==> config.mk <==
export PLATFORM = asap7
export DESIGN_NAME = demux_lane_arbiter_flat
export DESIGN_NICKNAME = d
export VERILOG_FILES = /design/src/rtl/demux_lane_arbiter_if.sv /design/src/rtl/demux_lane_arbiter.sv /design/src/flat_wrapper.sv
export SDC_FILE = /design/constraint.sdc
export NUM_CORES = 1
export LEC_CHECK = 0
export BUFFER_PORTS_ARGS = -buffer_cell BUFx3_ASAP7_75t_R
export CORE_AREA = 1 1 6.6 9
export CORNER = BC
export DETAILED_ROUTE_END_ITERATION = 10
export DIE_AREA = 0 0 7.6 10
export PLACE_DENSITY_LB_ADDON = 0.3
export SLEW_MARGIN = 20
export SYNTH_ARGS = -nofsm -noshare
export SYNTH_HDL_FRONTEND = slang
export SYNTH_SLANG_ARGS = --single-unit
==> constraint.sdc <==
# times in ps, capacitances in fF
create_clock -name clk -period 170 [get_ports clk]
set_input_delay 8.5 -clock clk [delete_from_list [all_inputs] [get_ports clk]]
set_output_delay 8.5 -clock clk [all_outputs]
set_load 10 [all_outputs]
==> src/rtl/demux_lane_arbiter_if.sv <==
// demux_lane_arbiter_if: four byte sources, demux back-pressure and the registered grant/byte stream
interface demux_lane_arbiter_if #(parameter int DATA_W = 8);
  logic [3:0]        req;
  logic [DATA_W-1:0] data_0;
  logic [DATA_W-1:0] data_1;
  logic [DATA_W-1:0] data_2;
  logic [DATA_W-1:0] data_3;
  logic              ready_in;
  logic [3:0]        gnt;
  logic              valid_out;
  logic [DATA_W-1:0] data_out;
  logic [1:0]        active_lane;
  logic              idle;
  modport master (output req, data_0, data_1, data_2, data_3, ready_in,
                  input gnt, valid_out, data_out, active_lane, idle);
  modport slave (input req, data_0, data_1, data_2, data_3, ready_in,
                 output gnt, valid_out, data_out, active_lane, idle);
endinterface

==> src/rtl/demux_lane_arbiter.sv <==
// demux_lane_arbiter: round-robin share of the demux byte input among four sources
// DEMUX_ARB_BURST_HOLD_EN: hold a grant for up to MAX_BURST accepted bytes
module demux_lane_arbiter #(
  parameter int DATA_W    = 8,
  parameter int MAX_BURST = 4
) (
  input logic                  clk,
  input logic                  reset_L,
  demux_lane_arbiter_if.slave  bus
);
`ifdef DEMUX_ARB_BURST_HOLD_EN
  localparam bit HOLD = 1'b1;
`else
  localparam bit HOLD = 1'b0;
`endif
  localparam logic [3:0] LAST = 4'(MAX_BURST - 1);
  typedef enum logic {IDLE, GRANT} state_t;
  state_t            state, state_d;
  logic [1:0]        ptr, ptr_d, win, lane_d;
  logic [3:0]        cnt, cnt_d, gnt_d;
  logic              valid_d, acc, rel;
  logic [DATA_W-1:0] din, data_d;
  always_comb begin
    win = ptr;
    for (int k = 3; k >= 0; k--)
      if (bus.req[ptr + 2'(k)]) win = ptr + 2'(k);
  end
  assign din = bus.active_lane == 2'd0 ? bus.data_0 :
               bus.active_lane == 2'd1 ? bus.data_1 :
               bus.active_lane == 2'd2 ? bus.data_2 : bus.data_3;
  assign acc = state == GRANT && bus.req[bus.active_lane] && bus.ready_in;
  // without burst hold every acceptance ends the grant
  assign rel = state == GRANT && (!bus.req[bus.active_lane] || (acc && (!HOLD || cnt == LAST)));
  assign bus.idle = state == IDLE;
  always_ff @(posedge clk or negedge reset_L) begin
    if (!reset_L) begin
      state           <= IDLE;
      ptr             <= 2'd0;
      cnt             <= 4'd0;
      bus.gnt         <= 4'd0;
      bus.valid_out   <= 1'b0;
      bus.data_out    <= '0;
      bus.active_lane <= 2'd0;
    end else begin
      state           <= state_d;
      ptr             <= ptr_d;
      cnt             <= cnt_d;
      bus.gnt         <= gnt_d;
      bus.valid_out   <= valid_d;
      bus.data_out    <= data_d;
      bus.active_lane <= lane_d;
    end
  end
  always_comb begin
    state_d = state == IDLE ? (|bus.req ? GRANT : IDLE) : (rel ? IDLE : GRANT);
  end
  always_comb begin
    gnt_d   = state == IDLE ? (|bus.req ? 4'd1 << win : 4'd0) : (rel ? 4'd0 : bus.gnt);
    lane_d  = state == IDLE && |bus.req ? win : bus.active_lane;
    cnt_d   = state == IDLE ? 4'd0 : (acc ? cnt + 4'd1 : cnt);
    ptr_d   = rel ? bus.active_lane + 2'd1 : ptr;
    // a presented byte is consumed whenever ready_in is high
    valid_d = acc ? 1'b1 : (bus.ready_in ? 1'b0 : bus.valid_out);
    data_d  = acc ? din : bus.data_out;
  end
endmodule

==> src/flat_wrapper.sv <==
// flat-port wrapper written by rule: the top's interface ports become plain ports
module demux_lane_arbiter_flat 
#(
  parameter int DATA_W    = 8,
  parameter int MAX_BURST = 4
)
  (clk, reset_L, bus_req, bus_data_0, bus_data_1, bus_data_2, bus_data_3, bus_ready_in, bus_gnt, bus_valid_out, bus_data_out, bus_active_lane, bus_idle);
  demux_lane_arbiter_if #(.DATA_W(DATA_W)) bus_i ();
  input logic clk;
  input logic reset_L;
  input wire logic [$bits(bus_i.req)-1:0] bus_req;
  input wire logic [$bits(bus_i.data_0)-1:0] bus_data_0;
  input wire logic [$bits(bus_i.data_1)-1:0] bus_data_1;
  input wire logic [$bits(bus_i.data_2)-1:0] bus_data_2;
  input wire logic [$bits(bus_i.data_3)-1:0] bus_data_3;
  input wire logic [$bits(bus_i.ready_in)-1:0] bus_ready_in;
  output wire logic [$bits(bus_i.gnt)-1:0] bus_gnt;
  output wire logic [$bits(bus_i.valid_out)-1:0] bus_valid_out;
  output wire logic [$bits(bus_i.data_out)-1:0] bus_data_out;
  output wire logic [$bits(bus_i.active_lane)-1:0] bus_active_lane;
  output wire logic [$bits(bus_i.idle)-1:0] bus_idle;
  assign bus_i.req = bus_req;
  assign bus_i.data_0 = bus_data_0;
  assign bus_i.data_1 = bus_data_1;
  assign bus_i.data_2 = bus_data_2;
  assign bus_i.data_3 = bus_data_3;
  assign bus_i.ready_in = bus_ready_in;
  assign bus_gnt = bus_i.gnt;
  assign bus_valid_out = bus_i.valid_out;
  assign bus_data_out = bus_i.data_out;
  assign bus_active_lane = bus_i.active_lane;
  assign bus_idle = bus_i.idle;
  demux_lane_arbiter #(.DATA_W(DATA_W), .MAX_BURST(MAX_BURST)) u_core (.clk(clk), .reset_L(reset_L), .bus(bus_i));
endmodule
==> impl_metrics.env, run 1 <==
export IMPL_status="finished with violations"
export IMPL_violations="negative setup slack"
export IMPL_cts_inserted_buffers=3
export IMPL_seq_area_frac_synth=0.365
export IMPL_io_buffer_count=54
export IMPL_ys_seq_elements=18
export IMPL_grt_pass1_wl_um=607
export IMPL_drt_iter0_drc=19
export IMPL_r2r_end="u_core.bus.data_out[2]"
export IMPL_grt_overflow=0
export IMPL_dieWidth_um=7.60
export IMPL_antenna_left=0
export IMPL_clock_root_buffer="BUFx2"
export IMPL_antenna_cells=0
export IMPL_required_ps=189
export IMPL_crit_path_start_kind="register"
export IMPL_cp_max_fo=9
export IMPL_drt_first_pass_iters=2
export IMPL_fin_ws_ps=-14.9
export IMPL_clock_latency_ps=33
export IMPL_dp_slack_ps=-10.9
export IMPL_max_clock_freq_ghz=5.41
export IMPL_crit_arrival_ps=204
export IMPL_r2r_slack_ps=-15
export IMPL_grt_pass1_vias=1516
export IMPL_viasPerCell=5.29
export IMPL_hpwl_um=322
export IMPL_rsz0062_at_grt="true"
export IMPL_wl_m2_um=121
export IMPL_stdcell_area_um2=27.0
export IMPL_hold_violations=0
export IMPL_wire_per_inst_um=1.23
export IMPL_synth_cell_type_count=22
export IMPL_fillerInstances=259
export IMPL_row_count=29
export IMPL_layout_drive_gt1_share=0.447
export IMPL_reg2reg_from="u_core.bus.active_lane[0]"
export IMPL_fp_dieH_um=10
export IMPL_synth_ff_type="DFFASRHQNx1"
export IMPL_slew_headroom=0.825
export IMPL_ioPinCount=55
export IMPL_syn_to_final_growth_pct=44.5
export IMPL_ir_worst_vdd_v=0.0218
export IMPL_worst_pin_slew_ps=56.1
export IMPL_cts_sinks=18
export IMPL_initial_core_util=0.429
export IMPL_mostFrequentLayoutCell="BUFx3"
export IMPL_final_util=0.620
export IMPL_placed_cells=285
export IMPL_syn_area_per_cell_um2=0.122
export IMPL_maxCapViolations=0
export IMPL_p_per_area_nw_per_um2=52300
export IMPL_critPathKind="reg -> reg"
export IMPL_final_min_clock_period_ps=185
export IMPL_wl_m4_um=41
export IMPL_final_cell_mix="BUFx3 (62), INVx1 (38), NAND2x1 (23)"
export IMPL_dpl_instance_area_um2=26.2
export IMPL_synthArstFlopShare=1.00
export IMPL_fin_crit_sh=1.09
export IMPL_rr_worst_depth=6
export IMPL_clk_pin_slew_ps=23
export IMPL_fin_total_pwr_uw=1410
export IMPL_cp_end_kind="register"
export IMPL_routed_wl_um=361
export IMPL_die_area_um2=76.0
export IMPL_hold_path_class="in -> async"
export IMPL_cts_tree="built"
export IMPL_p_leak_uw=0.0138
export IMPL_synthCells=153
export IMPL_grt_start_max_net_pins=34
export IMPL_stdcell_count=293
export IMPL_htreeDepth=1
export IMPL_clk_path_buf_depth=2
export IMPL_dr_wl_m3_um=170
export IMPL_nets=275
export IMPL_core_um2=43.6
export IMPL_clock_skew_ps=2.83
export IMPL_syn_area_um2=18.7
export IMPL_drc_errors=0
export IMPL_drv_slew=0
export IMPL_place_gp_congestion=0.509
export IMPL_yosys_warnings=1
export IMPL_setup_violations=10
export IMPL_num_vias=1551
export IMPL_track_usage=0.0610
synthesized netlist by cell type (all sizes together), types with 2 or more instances:
cell / n / area, µm²
OR3: 10 / 0.875
OAI22: 4 / 0.583
BUF: 8 / 0.729
OR4: 2 / 0.204
OAI21: 8 / 0.933
OA211: 18 / 2.10
AND2: 2 / 0.175
NAND2: 23 / 2.01
OA31: 2 / 0.437
INV: 39 / 1.76
OA21: 4 / 0.408
AO22: 4 / 0.525
OR2: 2 / 0.175
AO21: 4 / 0.350
DFFASRHQN: 18 / 6.82
metrics by stage:
stage	hold WS [ps]	setup TNS (ps)
2_1_floorplan	-8.40	-117
3_3_place_gp	12.4	-93.0
3_5_place_dp	12.4	-109
4_1_cts	1.08	-133
5_1_grt	0.247	-190
6_report	1.57	-128
sequential cells by signal, summed over array words and instances, names as in the netlist:
name / count
u_core.bus.data_out: 8
u_core.bus.valid_out: 1
u_core.bus.gnt: 4
u_core.state: 1
u_core.bus.active_lane: 2
u_core.ptr: 2
cell type report:
| cell class | count | area [µm²] | share of cell area |
|---|---|---|---|
| Clock buffer | 4 | 0.394 | 0.0146 |
| Inverter | 39 | 1.76 | 0.0654 |
| Multi-Input combinational cell | 87 | 9.33 | 0.346 |
| Sequential cell | 18 | 6.82 | 0.253 |
| Tap cell | 58 | 1.69 | 0.0627 |
| Tie cell | 18 | 0.787 | 0.0292 |
| Timing Repair Buffer | 69 | 6.20 | 0.230 |
kinds of logic after synthesis:
group / synth area share
simple gates: 0.189
flops: 0.365
compound gates: 0.301
other cells: 0.00234
xor+xnor: 0.00859
buf+inv: 0.133
routing by layer:
metal,global-route usage,vias up,share of wire
M3,0.116,86,0.47
M6,0,0,0
M1,-,647,-
M4,0.0380,33,0.11
M7,0,-,0
M2,0.115,785,0.34
M5,0.0317,0,0.078
worst max path at each step:
stage | start | to | slack [ps] | cells after the start
final | u_core.bus.active_lane[0] | u_core.bus.data_out[2] | -15 | 6
after global routing | u_core.bus.active_lane[0] | bus_active_lane[0] | -22 | 3
after CTS | u_core.bus.active_lane[0] | bus_active_lane[0] | -17 | 3
after detailed placement | u_core.bus.active_lane[1] | u_core.bus.data_out[2] | -11 | 6
after global placement | u_core.bus.active_lane[1] | u_core.bus.data_out[3] | -9 | 6
after floorplan | u_core.bus.active_lane[0] | u_core.bus.data_out[0] | -14 | 7
timing repair:
action,4_1_cts,5_1_grt
setup buffers,1,0
setup endpoints to repair,15,17
hold buffers,3,0
pin swaps,5,2
hold endpoints to repair,24,0
resized for setup,4,0
report_power, final:
group | leakage [µW] | switching (µW) | internal, µW | total (µW)
logic | 0.0115 | 555 | 424 | 979
registers | 0.00206 | 66.6 | 268 | 335
clock network | 0.000283 | 47.8 | 50.3 | 98.1
total | 0.0138 | 669 | 742 | 1410
critical path, cell delays in order (launching register included):
cell,delay [ps]
DFFASRHQNx1,58
NAND2x1,8
OA211x2,29
OR4x1,28
BUFx6f,17
OR3x1,23
OAI21x1,7
(Power assumes the default switching activity.)
==> run 2: changes to the inputs <==
BUFFER_PORTS_ARGS = -buffer_cell BUFx2_ASAP7_75t_R   (was -buffer_cell BUFx3_ASAP7_75t_R)
==> run 2 against run 1 <==
Effect of this change:
- the run still ends with negative setup slack unresolved
- cell area decreased by 3.8%
- routed wire length increased by 5.0%
- die area unchanged
- count of clock-buffer cells in the layout unchanged
- sequential power about the same
- final cell count decreased by 1.0%
- critical path depth unchanged
- maximum frequency decreased by 1.7%
- critical path type unchanged
- critical endpoint is now u_core.bus.data_out[1]
==> impl_metrics.env, run 2 (synthesis gave the netlist of run 1 again) <==
export IMPL_antenna_left=0
export IMPL_critPathKind="reg -> reg"
export IMPL_clk_pin_slew_ps=24
export IMPL_track_usage=0.0633
export IMPL_drt_iter0_drc=7
export IMPL_drc_errors=0
export IMPL_drt_first_pass_iters=2
export IMPL_syn_to_final_growth_pct=39.0
export IMPL_ir_worst_vdd_v=0.0257
export IMPL_placed_cells=283
export IMPL_max_stage_delay_ps=61
export IMPL_violations="negative setup slack"
export IMPL_clock_latency_ps=33
export IMPL_crit_buf_inv=1
export IMPL_p_sw_uw=669
export IMPL_drv_slew=0
export IMPL_crit_path_start_kind="register"
export IMPL_dr_wl_m3_um=179
export IMPL_stdcell_count=290
export IMPL_critPathSlowestCell="DFFASRHQNx1"
export IMPL_hpwl_um=329
export IMPL_cp_max_fo=9
export IMPL_crit_family="flip-flops"
export IMPL_p_int_uw=695
export IMPL_hold_violations=0
export IMPL_htreeDepth=1
export IMPL_clock_root_buffer="BUFx2"
export IMPL_maxCapViolations=0
export IMPL_routed_wl_um=379
export IMPL_place_gp_congestion=0.499
export IMPL_wl_m4_um=39
export IMPL_status="finished with violations"
export IMPL_rsz0062_at_grt="true"
export IMPL_mostFrequentLayoutCell="BUFx2"
export IMPL_final_util=0.596
export IMPL_pwr_share_seq=0.248
export IMPL_grt_overflow=0
export IMPL_p_leak_uw=0.0124
export IMPL_die_area_um2=76.0
export IMPL_dpl_instance_area_um2=25.3
export IMPL_cts_sinks=18
export IMPL_worst_pin_slew_ps=59.4
export IMPL_max_clock_freq_ghz=5.32
export IMPL_final_cell_mix="BUFx2 (60), INVx1 (38), NAND2x1 (23)"
export IMPL_crit_arrival_ps=209
export IMPL_cts_inserted_buffers=3
export IMPL_fin_ws_ps=-18.1
export IMPL_core_um2=43.6
export IMPL_final_min_clock_period_ps=188
export IMPL_p_per_area_nw_per_um2=52600
export IMPL_grt_start_max_net_pins=34
export IMPL_dp_slack_ps=-11.2
export IMPL_required_ps=191
export IMPL_reg_top3="u_core.bus.data_out x8, u_core.bus.gnt x4"
export IMPL_stdcell_area_um2=26.0
export IMPL_viasPerCell=5.47
export IMPL_power_frac_comb=0.678
export IMPL_num_vias=1587
export IMPL_path_cells="NAND2x1, OA211x2, OR4x1, BUFx6f, OR3x1, OAI21x1"
export IMPL_slew_headroom=0.814
export IMPL_cp_end_kind="register"
export IMPL_clk_path_buf_depth=2
export IMPL_wl_m2_um=126
export IMPL_grt_pass1_wl_um=628
export IMPL_setup_violations=15
export IMPL_switching_share=0.490
export IMPL_clock_skew_ps=2.72
export IMPL_top_register="u_core.bus.data_out"
export IMPL_row_count=29
export IMPL_hold_path_class="in -> async"
export IMPL_largest_reg_flops=8
export IMPL_ioPinCount=55
export IMPL_fp_dieH_um=10
export IMPL_grt_pass1_vias=1578
export IMPL_dieWidth_um=7.60
export IMPL_antenna_cells=0
export IMPL_initial_core_util=0.429
export IMPL_fin_crit_sh=1.11
export IMPL_cts_tree="built"
export IMPL_clockPowerShare=0.074
export IMPL_wire_per_inst_um=1.31
export IMPL_io_buffer_count=54
export IMPL_layout_drive_gt1_share=0.435
export IMPL_nets=272
run 2: metrics by stage:
step,TNS [ps],power (µW),hold slack (ps)
floorplan,-117,1100,-8.40
global route,-291,1410,1.47
CTS,-206,1370,1.22
detailed placement,-113,1270,16.6
global placement,-101,1260,16.4
finish,-219,1360,1.18
run 2: what timing repair did:
action                     in CTS  in global routing
setup buffers                   0                  0
hold endpoints to repair       19                  0
pin swaps                       0                  1
gates resized for setup         4                  0
setup endpoints to repair      15                 17
hold buffers                    3                  0
run 2: cell type report:
type / count / area (µm²)
Tie cell: 18 / 0.787
Clock buffer: 4 / 0.394
Fill cell: 264 / 17.6
Sequential cell: 18 / 6.82
Timing Repair Buffer: 66 / 5.18
Tap cell: 58 / 1.69
Inverter: 39 / 1.76
Multi-Input combinational cell: 87 / 9.32
run 2: worst min-delay path, cell delays in order:
cell   delay (ps)
BUFx2          10
BUFx2          11
BUFx2          30
run 2: path summary, 6_finish.rpt:
kind / startpoint / slack, ps / depth (start not counted) / end
setup reg to reg: u_core.bus.active_lane[0] / -18 / 6 / u_core.bus.data_out[1]
hold reg to reg: u_core.bus.data_out[2] / 39 / 1 / u_core.bus.data_out[2]
setup / recovery: u_core.bus.active_lane[0] / -18 / 6 / u_core.bus.data_out[1]
hold / removal: reset_L / 1 / 3 / u_core.bus.gnt[0]
max in group asynchronous: reset_L / 154 / 3 / u_core.bus.data_out[7]
min in group clk: bus_req[3] / 4 / 4 / u_core.bus.gnt[2]
run 2: per-layer routing:
| layer | vias to the layer above | track usage | part of all wire |
|---|---|---|---|
| M1 | 641 | - | - |
| M2 | 820 | 0.123 | 0.33 |
| M3 | 92 | 0.123 | 0.47 |
| M4 | 34 | 0.0271 | 0.10 |
| M5 | 0 | 0.0383 | 0.090 |
| M6 | 0 | 0 | 0 |
| M7 | - | 0 | 0 |
run 2: power groups by stage:
stage | Combinational [µW] | Sequential [µW] | Clock [µW]
finish | 926 | 338 | 101
global route | 958 | 344 | 108
CTS | 932 | 339 | 102
detailed placement | 925 | 344 | 0
global placement | 920 | 343 | 0
floorplan | 749 | 349 | 0
==> run 3: changes to the inputs <==
ABC_AREA = 1   (was not set)
CORE_AREA = 1 1 7 9.5   (was 1 1 6.6 9)
DIE_AREA = 0 0 8 10.5   (was 0 0 7.6 10)
==> run 3 against run 2 <==
Effect of this change:
- the run still ends with negative setup slack unresolved
- clock skew shrank 0.23 ps
- sequential power shrank 17%
- count of clock-buffer cells in the layout did not move
- worst setup slack lost 0.69 ps
- largest cell class unchanged
- largest power group unchanged
==> impl_metrics.env, run 3 <==
export IMPL_placed_cells=324
export IMPL_worst_pin_slew_ps=65.8
export IMPL_hold_violations=0
export IMPL_clock_root_buffer="BUFx2"
export IMPL_max_stage_delay_ps=52
export IMPL_routed_wl_um=499
export IMPL_synthTopCellsByCount="INVx1 (24), OAI21x1 (23), NAND2x1 (21), DFFASRHQNx1 (18), AND3x1 (17)"
export IMPL_ioPinCount=55
export IMPL_syn_to_final_growth_pct=48.8
export IMPL_rsz0062_at_grt="true"
export IMPL_cts_sinks=18
export IMPL_grt_start_max_net_pins=19
export IMPL_track_usage=0.0766
export IMPL_dr_wl_m3_um=266
export IMPL_cts_tree="built"
export IMPL_clock_skew_ps=2.48
export IMPL_viasPerCell=5.47
export IMPL_drt_iter0_drc=16
export IMPL_crit_path_start_kind="register"
export IMPL_mostFrequentLayoutCell="BUFx2"
export IMPL_p_leak_uw=0.0178
export IMPL_yosysMostFrequentCell="INVx1"
export IMPL_drt_first_pass_iters=2
export IMPL_cp_end_kind="register"
export IMPL_die_area_um2=84.0
export IMPL_critPathKind="reg -> reg"
export IMPL_final_min_clock_period_ps=189
export IMPL_final_cell_mix="BUFx2 (69), BUFx3 (29), INVx1 (23), OAI21x1 (23)"
export IMPL_core_um2=49.7
export IMPL_yosysTopAreaCell="DFFASRHQNx1"
export IMPL_dp_slack_ps=-14.0
export IMPL_synth_cell_type_count=26
export IMPL_p_per_area_nw_per_um2=58100
export IMPL_initial_core_util=0.447
export IMPL_clk_path_buf_depth=2
export IMPL_path_cells="BUFx6f, NAND2x1, AOI21x1, NOR2x1, NAND2x2, BUFx3, NOR3x1, OAI21x1, OAI21x1"
export IMPL_seq_area_frac_synth=0.307
export IMPL_antenna_cells=0
export IMPL_hpwl_um=400
export IMPL_required_ps=191
export IMPL_crit_arrival_ps=210
export IMPL_fin_crit_sh=1.11
export IMPL_place_gp_congestion=0.517
export IMPL_wl_m4_um=35
export IMPL_critPathSlowestCell="DFFASRHQNx1"
export IMPL_dieWidth_um=8
export IMPL_top_layer="M5"
export IMPL_ys_seq_elements=18
export IMPL_grt_pass1_wl_um=833
export IMPL_yosys_warnings=1
export IMPL_synthArstFlopShare=1.00
export IMPL_wl_m2_um=168
export IMPL_status="finished with violations"
export IMPL_maxCapViolations=0
export IMPL_violations="negative setup slack"
export IMPL_yosys_area_top_type_share=0.307
export IMPL_synth_area_top_cells="DFFASRHQNx1 (31%), OAI21x1 (12%), NAND2x1 (8.3%)"
export IMPL_hold_path_class="in -> reg"
export IMPL_fp_dieH_um=10.5
export IMPL_ir_worst_vdd_v=0.00968
export IMPL_drc_errors=0
export IMPL_htreeDepth=1
export IMPL_max_clock_freq_ghz=5.30
export IMPL_synth_ff_type="DFFASRHQNx1"
export IMPL_clk_pin_slew_ps=24
export IMPL_wire_per_inst_um=1.43
export IMPL_reg_top3="u_core.bus.data_out x8, u_core.bus.gnt x4"
export IMPL_slew_headroom=0.794
export IMPL_synthCells=172
export IMPL_drv_slew=0
export IMPL_clock_latency_ps=34
export IMPL_grt_pass1_vias=1934
export IMPL_largest_reg_flops=8
export IMPL_cts_inserted_buffers=3
export IMPL_grt_overflow=0
export IMPL_layout_drive_gt1_share=0.456
export IMPL_stdcell_count=349
export IMPL_fin_ws_ps=-18.8
export IMPL_nets=327
export IMPL_row_count=31
export IMPL_antenna_left=0
export IMPL_top_register="u_core.bus.data_out"
export IMPL_crit_top_cell="OAI21x1"
export IMPL_syn_area_um2=22.2
export IMPL_syn_area_per_cell_um2=0.129
export IMPL_num_vias=1909
export IMPL_setup_violations=16
export IMPL_io_buffer_count=54
export IMPL_cp_max_fo=5
[run 3: cell types whose count changed after synthesis, sizes merged, moves of 4 or more]
cell	change
OA21	-4
OR3	-10
AOI21	+14
AO22	-4
AND3	+17
INV	-9
NOR2	+7
AO221	+8
OAI21	+15
OA211	-18
NAND3	+5
OAI22	-4
[run 3: worst paths after layout]
kind	start	end	slack [ps]	cells past startpoint
min in group asynchronous	reset_L	u_core.bus.data_out[2]	13	4
max	u_core.ptr[0]	u_core.bus.gnt[0]	-19	9
min	bus_data_3[1]	u_core.bus.data_out[1]	3	4
max reg2reg	u_core.ptr[0]	u_core.bus.gnt[0]	-19	9
max in group asynchronous	reset_L	u_core.bus.gnt[0]	142	4
min reg2reg	u_core.bus.valid_out	u_core.bus.valid_out	39	1
[run 3: cell type report]
cell class	instances	area, µm²
Timing Repair Buffer	101	8.34
Tie cell	18	0.787
Sequential cell	18	6.82
Clock buffer	4	0.394
Tap cell	62	1.81
Fill cell	289	16.7
Inverter	30	1.52
Multi-Input combinational cell	116	13.4
[run 3: logic make-up after synthesis]
group                     Yosys count  share of synthesized area
other                               1                    0.00197
AOI/OAI and AO/OA                  52                      0.278
xor gates and xnor gates            3                     0.0223
buffers and inverters              37                      0.102
DFF                                18                      0.307
and+or+nand+nor                    61                      0.288
[run 3: per-stage QoR]
stage / total power (µW) / util / instance area, µm² / TNS [ps] / hold WS, ps
2_1_floorplan: 1420 / - / 23.0 / -282 / -8.40
6_report: 1920 / 0.665 / 33.0 / -214 / 3.10
4_1_cts: 1880 / 0.652 / 32.4 / -215 / 1.60
3_5_place_dp: 1720 / 0.612 / 30.4 / -178 / 16.7
3_3_place_gp: 1710 / 0.612 / 30.4 / -158 / 17.3
5_1_grt: 1990 / 0.665 / 33.0 / -313 / 2.18
[run 3: repair_timing]
action | in CTS | in global routing
pin swaps | 3 | 2
cloned | 1 | 0
hold buffers | 12 | 1
hold endpoints to repair | 27 | 1
setup buffers | 3 | 4
gates resized for setup | 13 | 4
endpoints found under the setup margin | 18 | 19
[run 3: metal layers]
layer | global-route usage | up-vias
M4 | 0.0140 | 27
M2 | 0.147 | 1008
M6 | 0 | 0
M5 | 0.0340 | 0
M1 | - | 779
M3 | 0.175 | 95
M7 | 0 | -
[run 3: critical path, delay by kind of cell (launching register included)]
kind	cells	cell delay, ps
AO/OA/AOI/OAI	3	37
buffers and inverters	2	35
flip-flops	1	52
AND/OR/NAND/NOR	4	50
[run 3: where the power goes]
part / switching, µW / internal (µW)
combinational: 914 / 621
clock: 52.9 / 50.4
sequential: 37.8 / 242
